<file path="config.mk">
export PLATFORM = asap7
export DESIGN_NAME = ntt4_seq_ctrl
export DESIGN_NICKNAME = d
export VERILOG_FILES = /design/src/rtl/ntt4_seq_ctrl.sv
export SDC_FILE = /design/constraint.sdc
export NUM_CORES = 1
export LEC_CHECK = 0
export BUFFER_PORTS_ARGS = -buffer_cell BUFx2_ASAP7_75t_R
export CORE_MARGIN = 0.5
export CORE_UTILIZATION = 60
export CORNER = WC
export DETAILED_ROUTE_END_ITERATION = 12
export PLACE_DENSITY = 0.79
export SYNTH_ARGS = -nofsm -noshare
export SYNTH_HDL_FRONTEND = slang
export SYNTH_SLANG_ARGS = --single-unit
</file>
<file path="constraint.sdc">
# times in ps, capacitances in fF
create_clock -name clk -period 18170 [get_ports clk]
set_clock_uncertainty 20 [all_clocks]
set_input_delay 3634 -clock clk [delete_from_list [all_inputs] [get_ports clk]]
set_output_delay 3634 -clock clk [all_outputs]
set_load 5 [all_outputs]
</file>
<file path="src/rtl/ntt4_seq_ctrl.sv">
// 4-point sequential NTT: load four coefficients, run four in-place butterflies on one shared unit, stream results in natural order.
// Define NTT_SEQ_BF_PIPE_EN to register the modular product, which makes each butterfly op take two cycles.
module ntt4_seq_ctrl #(
  parameter logic [15:0] Q    = 16'd7681,
  parameter logic [15:0] PHI1 = 16'd1925,
  parameter logic [15:0] PHI2 = 16'd3383,
  parameter logic [15:0] PHI3 = 16'd6468
) (
  input  logic        clk,
  input  logic        rst,
  input  logic        in_valid,
  output logic        in_ready,
  input  logic [15:0] in_data,
  output logic        out_valid,
  input  logic        out_ready,
  output logic [15:0] out_data,
  output logic        busy
);

  typedef enum logic [1:0] {
    LOAD = 2'd0,
    CALC = 2'd1,
    OUT  = 2'd2
  } state_t;

  state_t      state_q, state_d;
  logic [1:0]  load_idx_q, load_idx_d;
  logic [1:0]  op_idx_q, op_idx_d;
  logic [1:0]  out_idx_q, out_idx_d;
  logic [15:0] r_q [4];
  logic [15:0] r_d [4];

  logic [1:0]  sel_a, sel_b;
  logic [15:0] bf_a, bf_b, bf_w, bf_t, bf_up, bf_dn;
  logic [15:0] mul_t;
  logic [31:0] prod;
  logic [16:0] sum, diff;
  logic        wb_en;

  // Fixed op schedule: stage 1 pairs (r0,r2),(r1,r3); stage 2 pairs (r0,r1),(r2,r3).
  always_comb begin
    sel_a = 2'd0;
    sel_b = 2'd2;
    bf_w  = PHI2;
    case (op_idx_q)
      2'd0: begin sel_a = 2'd0; sel_b = 2'd2; bf_w = PHI2; end
      2'd1: begin sel_a = 2'd1; sel_b = 2'd3; bf_w = PHI2; end
      2'd2: begin sel_a = 2'd0; sel_b = 2'd1; bf_w = PHI1; end
      default: begin sel_a = 2'd2; sel_b = 2'd3; bf_w = PHI3; end
    endcase
  end

  always_comb begin
    bf_a  = r_q[sel_a];
    bf_b  = r_q[sel_b];
    prod  = {16'd0, bf_b} * {16'd0, bf_w};
    mul_t = 16'(prod % {16'd0, Q});
  end

`ifdef NTT_SEQ_BF_PIPE_EN
  logic [15:0] t_q, t_d;
  logic        phase_q, phase_d;

  // Phase 0 issues the multiply into t_q; phase 1 writes the butterfly back.
  always_comb begin
    t_d   = mul_t;
    bf_t  = t_q;
    wb_en = (state_q == CALC) && phase_q;
    phase_d = 1'b0;
    if (state_q == CALC) begin
      phase_d = ~phase_q;
    end
  end

  always_ff @(posedge clk) begin
    if (rst) begin
      t_q     <= '0;
      phase_q <= 1'b0;
    end else begin
      t_q     <= t_d;
      phase_q <= phase_d;
    end
  end
`else
  always_comb begin
    bf_t  = mul_t;
    wb_en = (state_q == CALC);
  end
`endif

  // Modular add/sub on a 17-bit intermediate keeps both results below Q.
  always_comb begin
    sum = {1'b0, bf_a} + {1'b0, bf_t};
    if (sum >= {1'b0, Q}) begin
      bf_up = 16'(sum - {1'b0, Q});
    end else begin
      bf_up = sum[15:0];
    end
    if (bf_a < bf_t) begin
      diff = {1'b0, bf_a} + {1'b0, Q} - {1'b0, bf_t};
    end else begin
      diff = {1'b0, bf_a} - {1'b0, bf_t};
    end
    bf_dn = diff[15:0];
  end

  always_comb begin
    state_d    = state_q;
    load_idx_d = load_idx_q;
    op_idx_d   = op_idx_q;
    out_idx_d  = out_idx_q;
    r_d        = r_q;
    in_ready   = 1'b0;
    out_valid  = 1'b0;
    out_data   = '0;
    busy       = 1'b0;

    case (state_q)
      LOAD: begin
        in_ready = 1'b1;
        if (in_valid) begin
          r_d[load_idx_q] = in_data;
          load_idx_d      = load_idx_q + 2'd1;
          if (load_idx_q == 2'd3) begin
            state_d  = CALC;
            op_idx_d = 2'd0;
          end
        end
      end
      CALC: begin
        busy = 1'b1;
        if (wb_en) begin
          r_d[sel_a] = bf_up;
          r_d[sel_b] = bf_dn;
          op_idx_d   = op_idx_q + 2'd1;
          if (op_idx_q == 2'd3) begin
            state_d   = OUT;
            out_idx_d = 2'd0;
          end
        end
      end
      OUT: begin
        busy      = 1'b1;
        out_valid = 1'b1;
        // Bit-reversed read order turns the in-place result into natural order.
        out_data  = r_q[{out_idx_q[0], out_idx_q[1]}];
        if (out_ready) begin
          out_idx_d = out_idx_q + 2'd1;
          if (out_idx_q == 2'd3) begin
            state_d    = LOAD;
            load_idx_d = 2'd0;
          end
        end
      end
      default: begin
        state_d = LOAD;
      end
    endcase
  end

  always_ff @(posedge clk) begin
    if (rst) begin
      state_q    <= LOAD;
      load_idx_q <= '0;
      op_idx_q   <= '0;
      out_idx_q  <= '0;
      for (int i = 0; i < 4; i++) begin
        r_q[i] <= '0;
      end
    end else begin
      state_q    <= state_d;
      load_idx_q <= load_idx_d;
      op_idx_q   <= op_idx_d;
      out_idx_q  <= out_idx_d;
      r_q        <= r_d;
    end
  end

endmodule
</file>
==> impl_metrics.yaml, run 1 <==
setup_path:
  crit_buf_inv: 8
  cp_top_family: "simple AND/OR/NAND/NOR gates"
  worstPathRequired_ps: 18210
  endpoint_kind: "flop"
  critPathKind: "reg -> reg"
  max_stage_delay_ps: 173
  regToRegSetupSlack_ps: 11444
  cp_max_fo: 30
  arrival_ps: 6766
  crit_path_top_delay_cell: "DFFHQNx3"
  startpoint_type: "flop"
timing:
  hold_viol_final: 0
  finalSetupViolCount: 0
  rsz0062_at_grt: "false"
  period_share_pct: 37.0
  layout_min_cycle_time_ps: 6726
  worst_pin_slew_ps: 301
  maxSlewHeadroom_pct: 5.95
  slew_violations: 0
  fin_hold_ws_ps: 84.1
  clock.fmax_mhz: 149
  final.setup.tns_ps: 0
finish:
  drive_above_1_share_pct: 38.2
  area_growth_pct: -1.07
  num_antenna_cells: 0
  final_nets: 3294
  ff_latch_area_um2: 21.1
  multi_input_area_um2: 322
  fillers: 3159
  fin_area_um2: 369
detailed_routing:
  firstDrtPassIters: 4
  drtIter0Drc: 923
  drc: 0
  vias: 30976
  routed_via_density: 9.18
  drt_wl_total_um: 8950
  final_antenna_net_count: 0
  post_drt_wl_per_cell_um: 2.65
die:
  io_pins: 39
  core_region_area_um2: 617
  die_w_um: 25.9
  fp.dieH_um: 25.9
  die-area_um2: 672
  rows: 92
  start_util_pct: 60.4
clock_network:
  htreeDepth: 3
  cts.repair.resized: 0
  cts_made_buffers: 9
  cts_buffer_depth: 2
  cts_setup_buffers: 0
  clock-sinks: 72
  cts_tree: "done"
  cts_hold_buf: 0
  clk_latency_ps: 81
  cts_root_buf: "BUFx8"
  clk_pin_slew_worst_paths_ps: 27
global_route:
  grtUsageTotal_pct: 15.5
  grt_pass1_wl_um: 14000
  grt_max_degree: 87
  grt_overflow: 0
  grt_pass1_vias: 27650
synth:
  ys_types: 60
  yosysWarnings: 1
  async_flop_share_pct: 0
  synth_top_area_cell: "XNOR2x2"
  syn_avg_cell_area_um2: 0.112
  ys_top_cells_by_area: "XNOR2x2, AO21x1, NAND2x1, DFFHQNx1, AND2x2"
  synthTopCellsByCount: "INVx1, AO21x1, XNOR2x2, NAND2x1, AND2x2"
  synth.top_cell.area_share_pct: 11.1
  ys_seq_area_share_pct: 5.63
  synth.most_common_cell: "INVx1"
  netlist_instances: 3338
  syn_nets: 3447
  synth-seq-cells: 72
  ys.flop_type: "DFFHQNx1"
  syn_area_um2: 373
run:
  cap_violations: 0
placement:
  dp_hpwl_um: 7250
  dpl_cell_area_um2: 365
  place_congestion: 0.619
  io_buffers: 38
worst_hold_path:
  hp-class: "reg -> reg"
status:
  status: "finished, final reports clean"
-- area by class of cell --
class                           count  share of cell area (%)
Inverter                          290                    3.46
Timing Repair Buffer               51                    1.03
Clock buffer                       14                   0.957
Clock inverter                      2                   0.182
Multi-Input combinational cell   2761                    87.2
Tap cell                          184                    1.46
Sequential cell                    72                    5.71
-- flip-flops by register name, indices dropped and copies added (netlist names) --
name and count:
load_idx_q 2, op_idx_q 2, state_q 2, out_idx_q 2, r_q 64
-- logic make-up after synthesis --
| family | count (synthesis) | synth area share [%] |
|---|---|---|
| AND/OR/NAND/NOR | 1238 | 31.3 |
| flip-flops | 72 | 5.63 |
| buffers and inverters | 505 | 8.10 |
| XOR/XNOR | 353 | 15.2 |
| AO/OA/AOI/OAI | 1030 | 33.1 |
| adder cells (fa/ha/maj) | 140 | 6.67 |
-- worst paths after layout --
path / start / to / cells past startpoint
worst min register to register: r_q[17]$_SDFFE_PP0P_ / r_q[17]$_SDFFE_PP0P_ / 1
worst max-delay path: op_idx_q[1]$_SDFFE_PP0P_ / r_q[40]$_SDFFE_PP0P_ / 99
worst max register to register: op_idx_q[1]$_SDFFE_PP0P_ / r_q[40]$_SDFFE_PP0P_ / 99
worst min-delay path: r_q[17]$_SDFFE_PP0P_ / r_q[17]$_SDFFE_PP0P_ / 1
-- routing by layer --
metal / track usage (%) / up-vias / routed length [um]
M1: - / 11384 / -
M2: 36.0 / 16897 / 2920
M3: 34.4 / 2528 / 4710
M4: 2.31 / 161 / 1180
M5: 1.58 / 6 / 138
M6: 0 / 0 / 1
M7: 0 / - / 0
-- worst reg2reg max path: cells and delay by family, from the launching register on --
kind	cells	stage delay [ps]
compound gates	32	1925
xor+xnor	12	756
fa+ha+maj	9	654
buf+inv	8	434
flops	1	173
simple gates	38	2744
-- placed cells by master, fill, tap and decap left out, types with 76 or more instances in the layout --
cell	synthesis	routed
OAI21x1	77	77
XOR2x2	87	87
FAx1	89	89
AND3x1	191	191
XNOR2x2	257	257
AND2x2	238	238
OA211x2	145	145
INVx1	287	285
AOI21x1	104	104
AO221x1	76	76
NAND2x1	241	241
OR3x1	116	116
OR2x2	84	84
AO21x1	258	258
NOR2x1	139	139
OA21x2	176	176
-- metrics by stage --
| step | util, % | setup slack (ps) | instances |
|---|---|---|---|
| floorplan | - | 11998 | 3338 |
| finish | 59.8 | 11444 | 3374 |
| global route | 59.8 | 11259 | 3374 |
| global placement | 59.1 | 11677 | 3358 |
| CTS | 59.8 | 11544 | 3374 |
| detailed placement | 59.1 | 11557 | 3358 |
Power of run 1 is not shown: default switching activity piles up to over one toggle a cycle in this logic, so the estimate is an artifact.
==> inputs of run 2 (changes only) <==
Settings changed: ABC_AREA set to 1, CORE_UTILIZATION 60 to 59, PLACE_DENSITY 0.79 to 0.81.
Clock period 18170 ps to 6150 ps, I/O delays scaled along.
==> impl_metrics.yaml, run 2 <==
synth:
  synth_fa_ha_area_share_pct: 4.63
  ys_types: 54
  ys.flop_type: "DFFHQNx1"
  synth-seq-cells: 72
  synth.most_common_cell: "INVx1"
  yosys.area_share.simple_pct: 37.9
  yosysWarnings: 1
  ys_seq_area_share_pct: 5.10
  syn_nets: 4023
  ys_top_cells_by_area: "AOI21x1, XOR2x2, NOR2x1, NAND2x1, OAI21x1"
  synth_compound_area_share_pct: 30.8
  synthXorXnorAreaFrac_pct: 11.1
  async_flop_share_pct: 0
  netlist_instances: 3914
  synth.top_cell.area_share_pct: 10.7
  syn_area_um2: 412
  synth_top_area_cell: "AOI21x1"
  syn_avg_cell_area_um2: 0.105
  synthTopCellsByCount: "INVx1, NOR2x1, NAND2x1, AOI21x1, OAI21x1"
  synth_comb_area_leader: "simple AND/OR/NAND/NOR gates"
finish:
  largest_reg_flops: 64
  mostFrequentLayoutCells: "INVx1, NOR2x1, NAND2x1, AOI21x1, OAI21x1"
  final_nets: 4093
  fin_area_um2: 423
  num_antenna_cells: 0
  ff_latch_area_um2: 21.0
  layout_commonest_cell: "INVx1"
  multi_input_area_um2: 348
  fillers: 3651
  drive_above_1_share_pct: 24.2
  area_growth_pct: 2.72
  top_register: "r_q"
setup_path:
  startpoint_type: "flop"
  regToRegSetupSlack_ps: 231
  max_stage_delay_ps: 116
  endpoint_kind: "flop"
  arrival_ps: 5953
  cp_max_fo: 20
  crit_path_frequent_cell: "OAI21x1"
  critPathKind: "reg -> reg"
  crit_path_top_delay_cell: "DFFHQNx3"
  worstPathRequired_ps: 6184
placement:
  io_buffers: 38
  pre_cts_ws_ps: -112
  place_congestion: 0.631
  dp_hpwl_um: 7650
  dpl_cell_area_um2: 413
timing:
  clock.fmax_mhz: 169
  layout_min_cycle_time_ps: 5919
  hold_viol_final: 0
  slew_violations: 0
  fin_hold_ws_ps: 78.7
  setup_ws_ps: 231
  finalSetupViolCount: 0
  maxSlewHeadroom_pct: 15.8
  worst_pin_slew_ps: 269
  period_share_pct: 96.2
clock_network:
  htreeDepth: 3
  cts_root_buf: "BUFx8"
  cts_made_buffers: 9
  cts_tree: "done"
  cts_hold_buf: 0
  clk_pin_slew_worst_paths_ps: 22
  cts_buffer_depth: 2
  clk_latency_ps: 77
  clock-sinks: 72
worst_hold_path:
  hp-class: "reg -> reg"
status:
  status: "finished, final reports clean"
die:
  start_util_pct: 59.7
  die_w_um: 27.4
  die-area_um2: 752
  core_region_area_um2: 690
  io_pins: 39
  fp.dieH_um: 27.4
  rows: 97
detailed_routing:
  final_antenna_net_count: 0
  drtIter0Drc: 608
  drc: 0
  firstDrtPassIters: 6
  routed_via_density: 7.63
  vias: 32275
  post_drt_wl_per_cell_um: 2.15
  drt_wl_total_um: 9100
global_route:
  grt_pass1_wl_um: 14400
  grtUsageTotal_pct: 14.2
  grt_pass1_vias: 29098
  grt_overflow: 0
  grt_max_degree: 37
run:
  cap_violations: 0
==> run 2: cell count changes in the layout (fill, tap and decap cells not counted), moves of 86 or more <==
cell / change
INVx1: +371
NOR2x1: +292
AOI21x1: +274
OAI21x1: +239
XNOR2x2: -212
NAND2x1: +190
XOR2x2: +152
OA211x2: -137
AND3x1: -111
NAND3x1: +90
BUFx2: +86
==> run 2: timing repair <==
item | in CTS | in global routing
setup buffers | 8 | 76
resized for setup | 2 | 9
endpoints found under the setup margin | 48 | 64
pin swaps | 3 | 22
==> run 2: area by class of cell <==
cell class,instances,area share (%)
multi-input cells,3037,82.3
inverters,707,7.58
repair buffers,157,2.93
clock buffers,16,0.524
well taps,243,1.67
flip-flops and latches,72,4.97
==> run 2: per-layer routing <==
metal  wire [um]  track usage, %  vias up
M7             5          0.0739        -
M6             0               0        2
M5            89            1.11        2
M4          1110            2.32      118
M3          4670            30.4     2130
M2          3220            34.6    17518
M1             -               -    12505
==> run 2: final timing paths <==
check	to	depth (start not counted)	from
max	r_q[27]$_SDFFE_PP0P_	145	op_idx_q[0]$_SDFFE_PP0P_
min	r_q[10]$_SDFFE_PP0P_	1	r_q[10]$_SDFFE_PP0P_
max reg2reg	r_q[27]$_SDFFE_PP0P_	145	op_idx_q[0]$_SDFFE_PP0P_
min reg2reg	r_q[10]$_SDFFE_PP0P_	1	r_q[10]$_SDFFE_PP0P_
==> run 2: worst max-delay path: cells and delay by family (launching register included) <==
kind | cells | cell delay (ps)
AO/OA/AOI/OAI | 43 | 1608
adder cells (fa/ha/maj) | 7 | 492
XOR/XNOR | 8 | 495
buffers and inverters | 30 | 1126
flip-flops | 1 | 116
AND/OR/NAND/NOR | 57 | 1993
==> run 2: per-stage QoR <==
step / cells / setup TNS (ps) / utilization (%)
after global placement: 4132 / 0 / 59.9
final: 4232 / 0 / 61.3
after floorplan: 3914 / 0 / -
after CTS: 4156 / 0 / 60.3
after detailed placement: 4132 / -3393 / 59.9
after global routing: 4232 / -70.8 / 61.3
==> run 2: kinds of logic (layout without fill, tap and decap cells) <==
kind of cell / after synthesis / in the layout
xor gates and xnor gates: 285 / 285
buffers and inverters: 805 / 880
and+or+nand+nor: 1510 / 1510
DFF: 72 / 72
adders and majority gates: 96 / 96
AOI/OAI and AO/OA: 1146 / 1146
Power of run 2 is left out for the same reason.
==> inputs of run 3 (changes only) <==
Settings changed: GPL_TIMING_DRIVEN set to 0.
==> impl_metrics.yaml, run 3 (synthesis results as in run 2) <==
status:
  status: "finished, final reports clean"
setup_path:
  worstPathRequired_ps: 6187
  reg2reg_from: "op_idx_q[0]$_SDFFE_PP0P_"
  startpoint_type: "flop"
  arrival_ps: 5983
  reg2reg_to: "r_q[40]$_SDFFE_PP0P_"
  endpoint_kind: "flop"
  crit_buf_inv: 29
  worstRegToRegCells: 143
  cp_max_fo: 10
  regToRegSetupSlack_ps: 204
  cp.depth: 143
  max_stage_delay_ps: 114
  crit_path_frequent_cell: "OAI21x1"
  crit_path_top_delay_cell: "FAx1"
  cp_top_family: "simple AND/OR/NAND/NOR gates"
  critPathKind: "reg -> reg"
run:
  cap_violations: 0
finish:
  drive_above_1_share_pct: 26.1
  final_nets: 4178
  layout_commonest_cell: "INVx1"
  fin_cells: 4316
  ff_latch_area_um2: 21.0
  largest_reg_flops: 64
  num_antenna_cells: 0
  top_register: "r_q"
  multi_input_area_um2: 349
  mostFrequentLayoutCells: "INVx1, NOR2x1, NAND2x1, AOI21x1, OAI21x1"
  area_growth_pct: 5.64
  fillers: 3676
die:
  fp.dieH_um: 27.4
  start_util_pct: 59.7
  die_w_um: 27.4
  core_region_area_um2: 690
  die-area_um2: 752
  io_pins: 39
  rows: 97
clock_network:
  cts_made_buffers: 9
  cts_root_buf: "BUFx8"
  cts_tree: "done"
  htreeDepth: 3
  clk_pin_slew_worst_paths_ps: 24
  clock-sinks: 72
  clk_latency_ps: 77
  cts_buffer_depth: 2
placement:
  place_congestion: 0.625
  dp.cells: 4195
  dp_hpwl_um: 7840
  io_buffers: 38
detailed_routing:
  drc: 0
  vias: 31920
  drtIter0Drc: 597
  final_antenna_net_count: 0
  routed_via_density: 7.40
  drt_wl_total_um: 8960
  post_drt_wl_per_cell_um: 2.08
  firstDrtPassIters: 4
timing:
  maxSlewHeadroom_pct: 21.0
  slew_violations: 0
  period_share_pct: 96.7
  fin_hold_ws_ps: 83.1
  final.setup.tns_ps: 0
  worst_pin_slew_ps: 253
  layout_min_cycle_time_ps: 5946
  clock.fmax_mhz: 168
  finalSetupViolCount: 0
  hold_viol_final: 0
worst_hold_path:
  min_from: "r_q[10]$_SDFFE_PP0P_"
  hp-class: "reg -> reg"
  min_path_cells: 1
  hold_path_end: "r_q[10]$_SDFFE_PP0P_"
global_route:
  grt_pass1_wl_um: 14100
  grt_pass1_vias: 28799
  grt_overflow: 0
  grtUsageTotal_pct: 14.0
  grt_max_degree: 13
[run 3: cell types whose count changed in the layout (fill, tap and decap cells not counted), moves of 3 or more]
cell     change
NOR2x1       -6
NAND2x2      +9
NOR2x2       +6
BUFx10       +3
NAND2x1      -9
BUFx6f      +29
BUFx3        -3
BUFx8        +3
BUFx5       +12
BUFx12f      +4
BUFx2       +26
[run 3: worst max-delay path by stage]
stage | end | slack [ps] | from
finish | r_q[40]$_SDFFE_PP0P_ | 204 | op_idx_q[0]$_SDFFE_PP0P_
global route | r_q[40]$_SDFFE_PP0P_ | -23 | op_idx_q[0]$_SDFFE_PP0P_
CTS | r_q[27]$_SDFFE_PP0P_ | 7 | op_idx_q[0]$_SDFFE_PP0P_
detailed placement | r_q[27]$_SDFFE_PP0P_ | -100 | op_idx_q[0]$_SDFFE_PP0P_
global placement | r_q[27]$_SDFFE_PP0P_ | -63 | op_idx_q[0]$_SDFFE_PP0P_
floorplan | r_q[35]$_SDFFE_PP0P_ | 527 | op_idx_q[0]$_SDFFE_PP0P_
[run 3: timing repair]
action                                  4_1_cts  5_1_grt
hold buffers                                  0        0
pin swaps                                     6       51
endpoints found under the setup margin       48       64
gates cloned                                  0        1
setup buffers                                11       97
gates resized for setup                       0       25
[run 3: routing by layer]
layer	wire (um)	vias to the layer above	GRT usage (%)
M1	-	12672	-
M2	3190	17360	32.5
M3	4810	1754	31.3
M4	745	128	1.04
M5	209	4	2.02
M6	3	2	0
M7	1	-	0
[run 3: layout make-up]
class | count | area share, %
multi-input combinational | 3038 | 80.3
inverter | 707 | 7.36
sequential | 72 | 4.83
timing repair buffer | 146 | 2.71
buffer | 95 | 2.52
tap | 243 | 1.63
clock buffer | 13 | 0.603
clock inverter | 2 | 0.0402
[run 3: metrics by stage]
stage	utilization, %	instance area [um^2]	setup slack [ps]
final	63.0	435	204
after global routing	63.0	435	-23.4
after CTS	61.7	426	7.02
after detailed placement	61.1	422	-100
after global placement	61.1	422	-63.5
after floorplan	-	412	527
Power of run 3 is left out for the same reason.
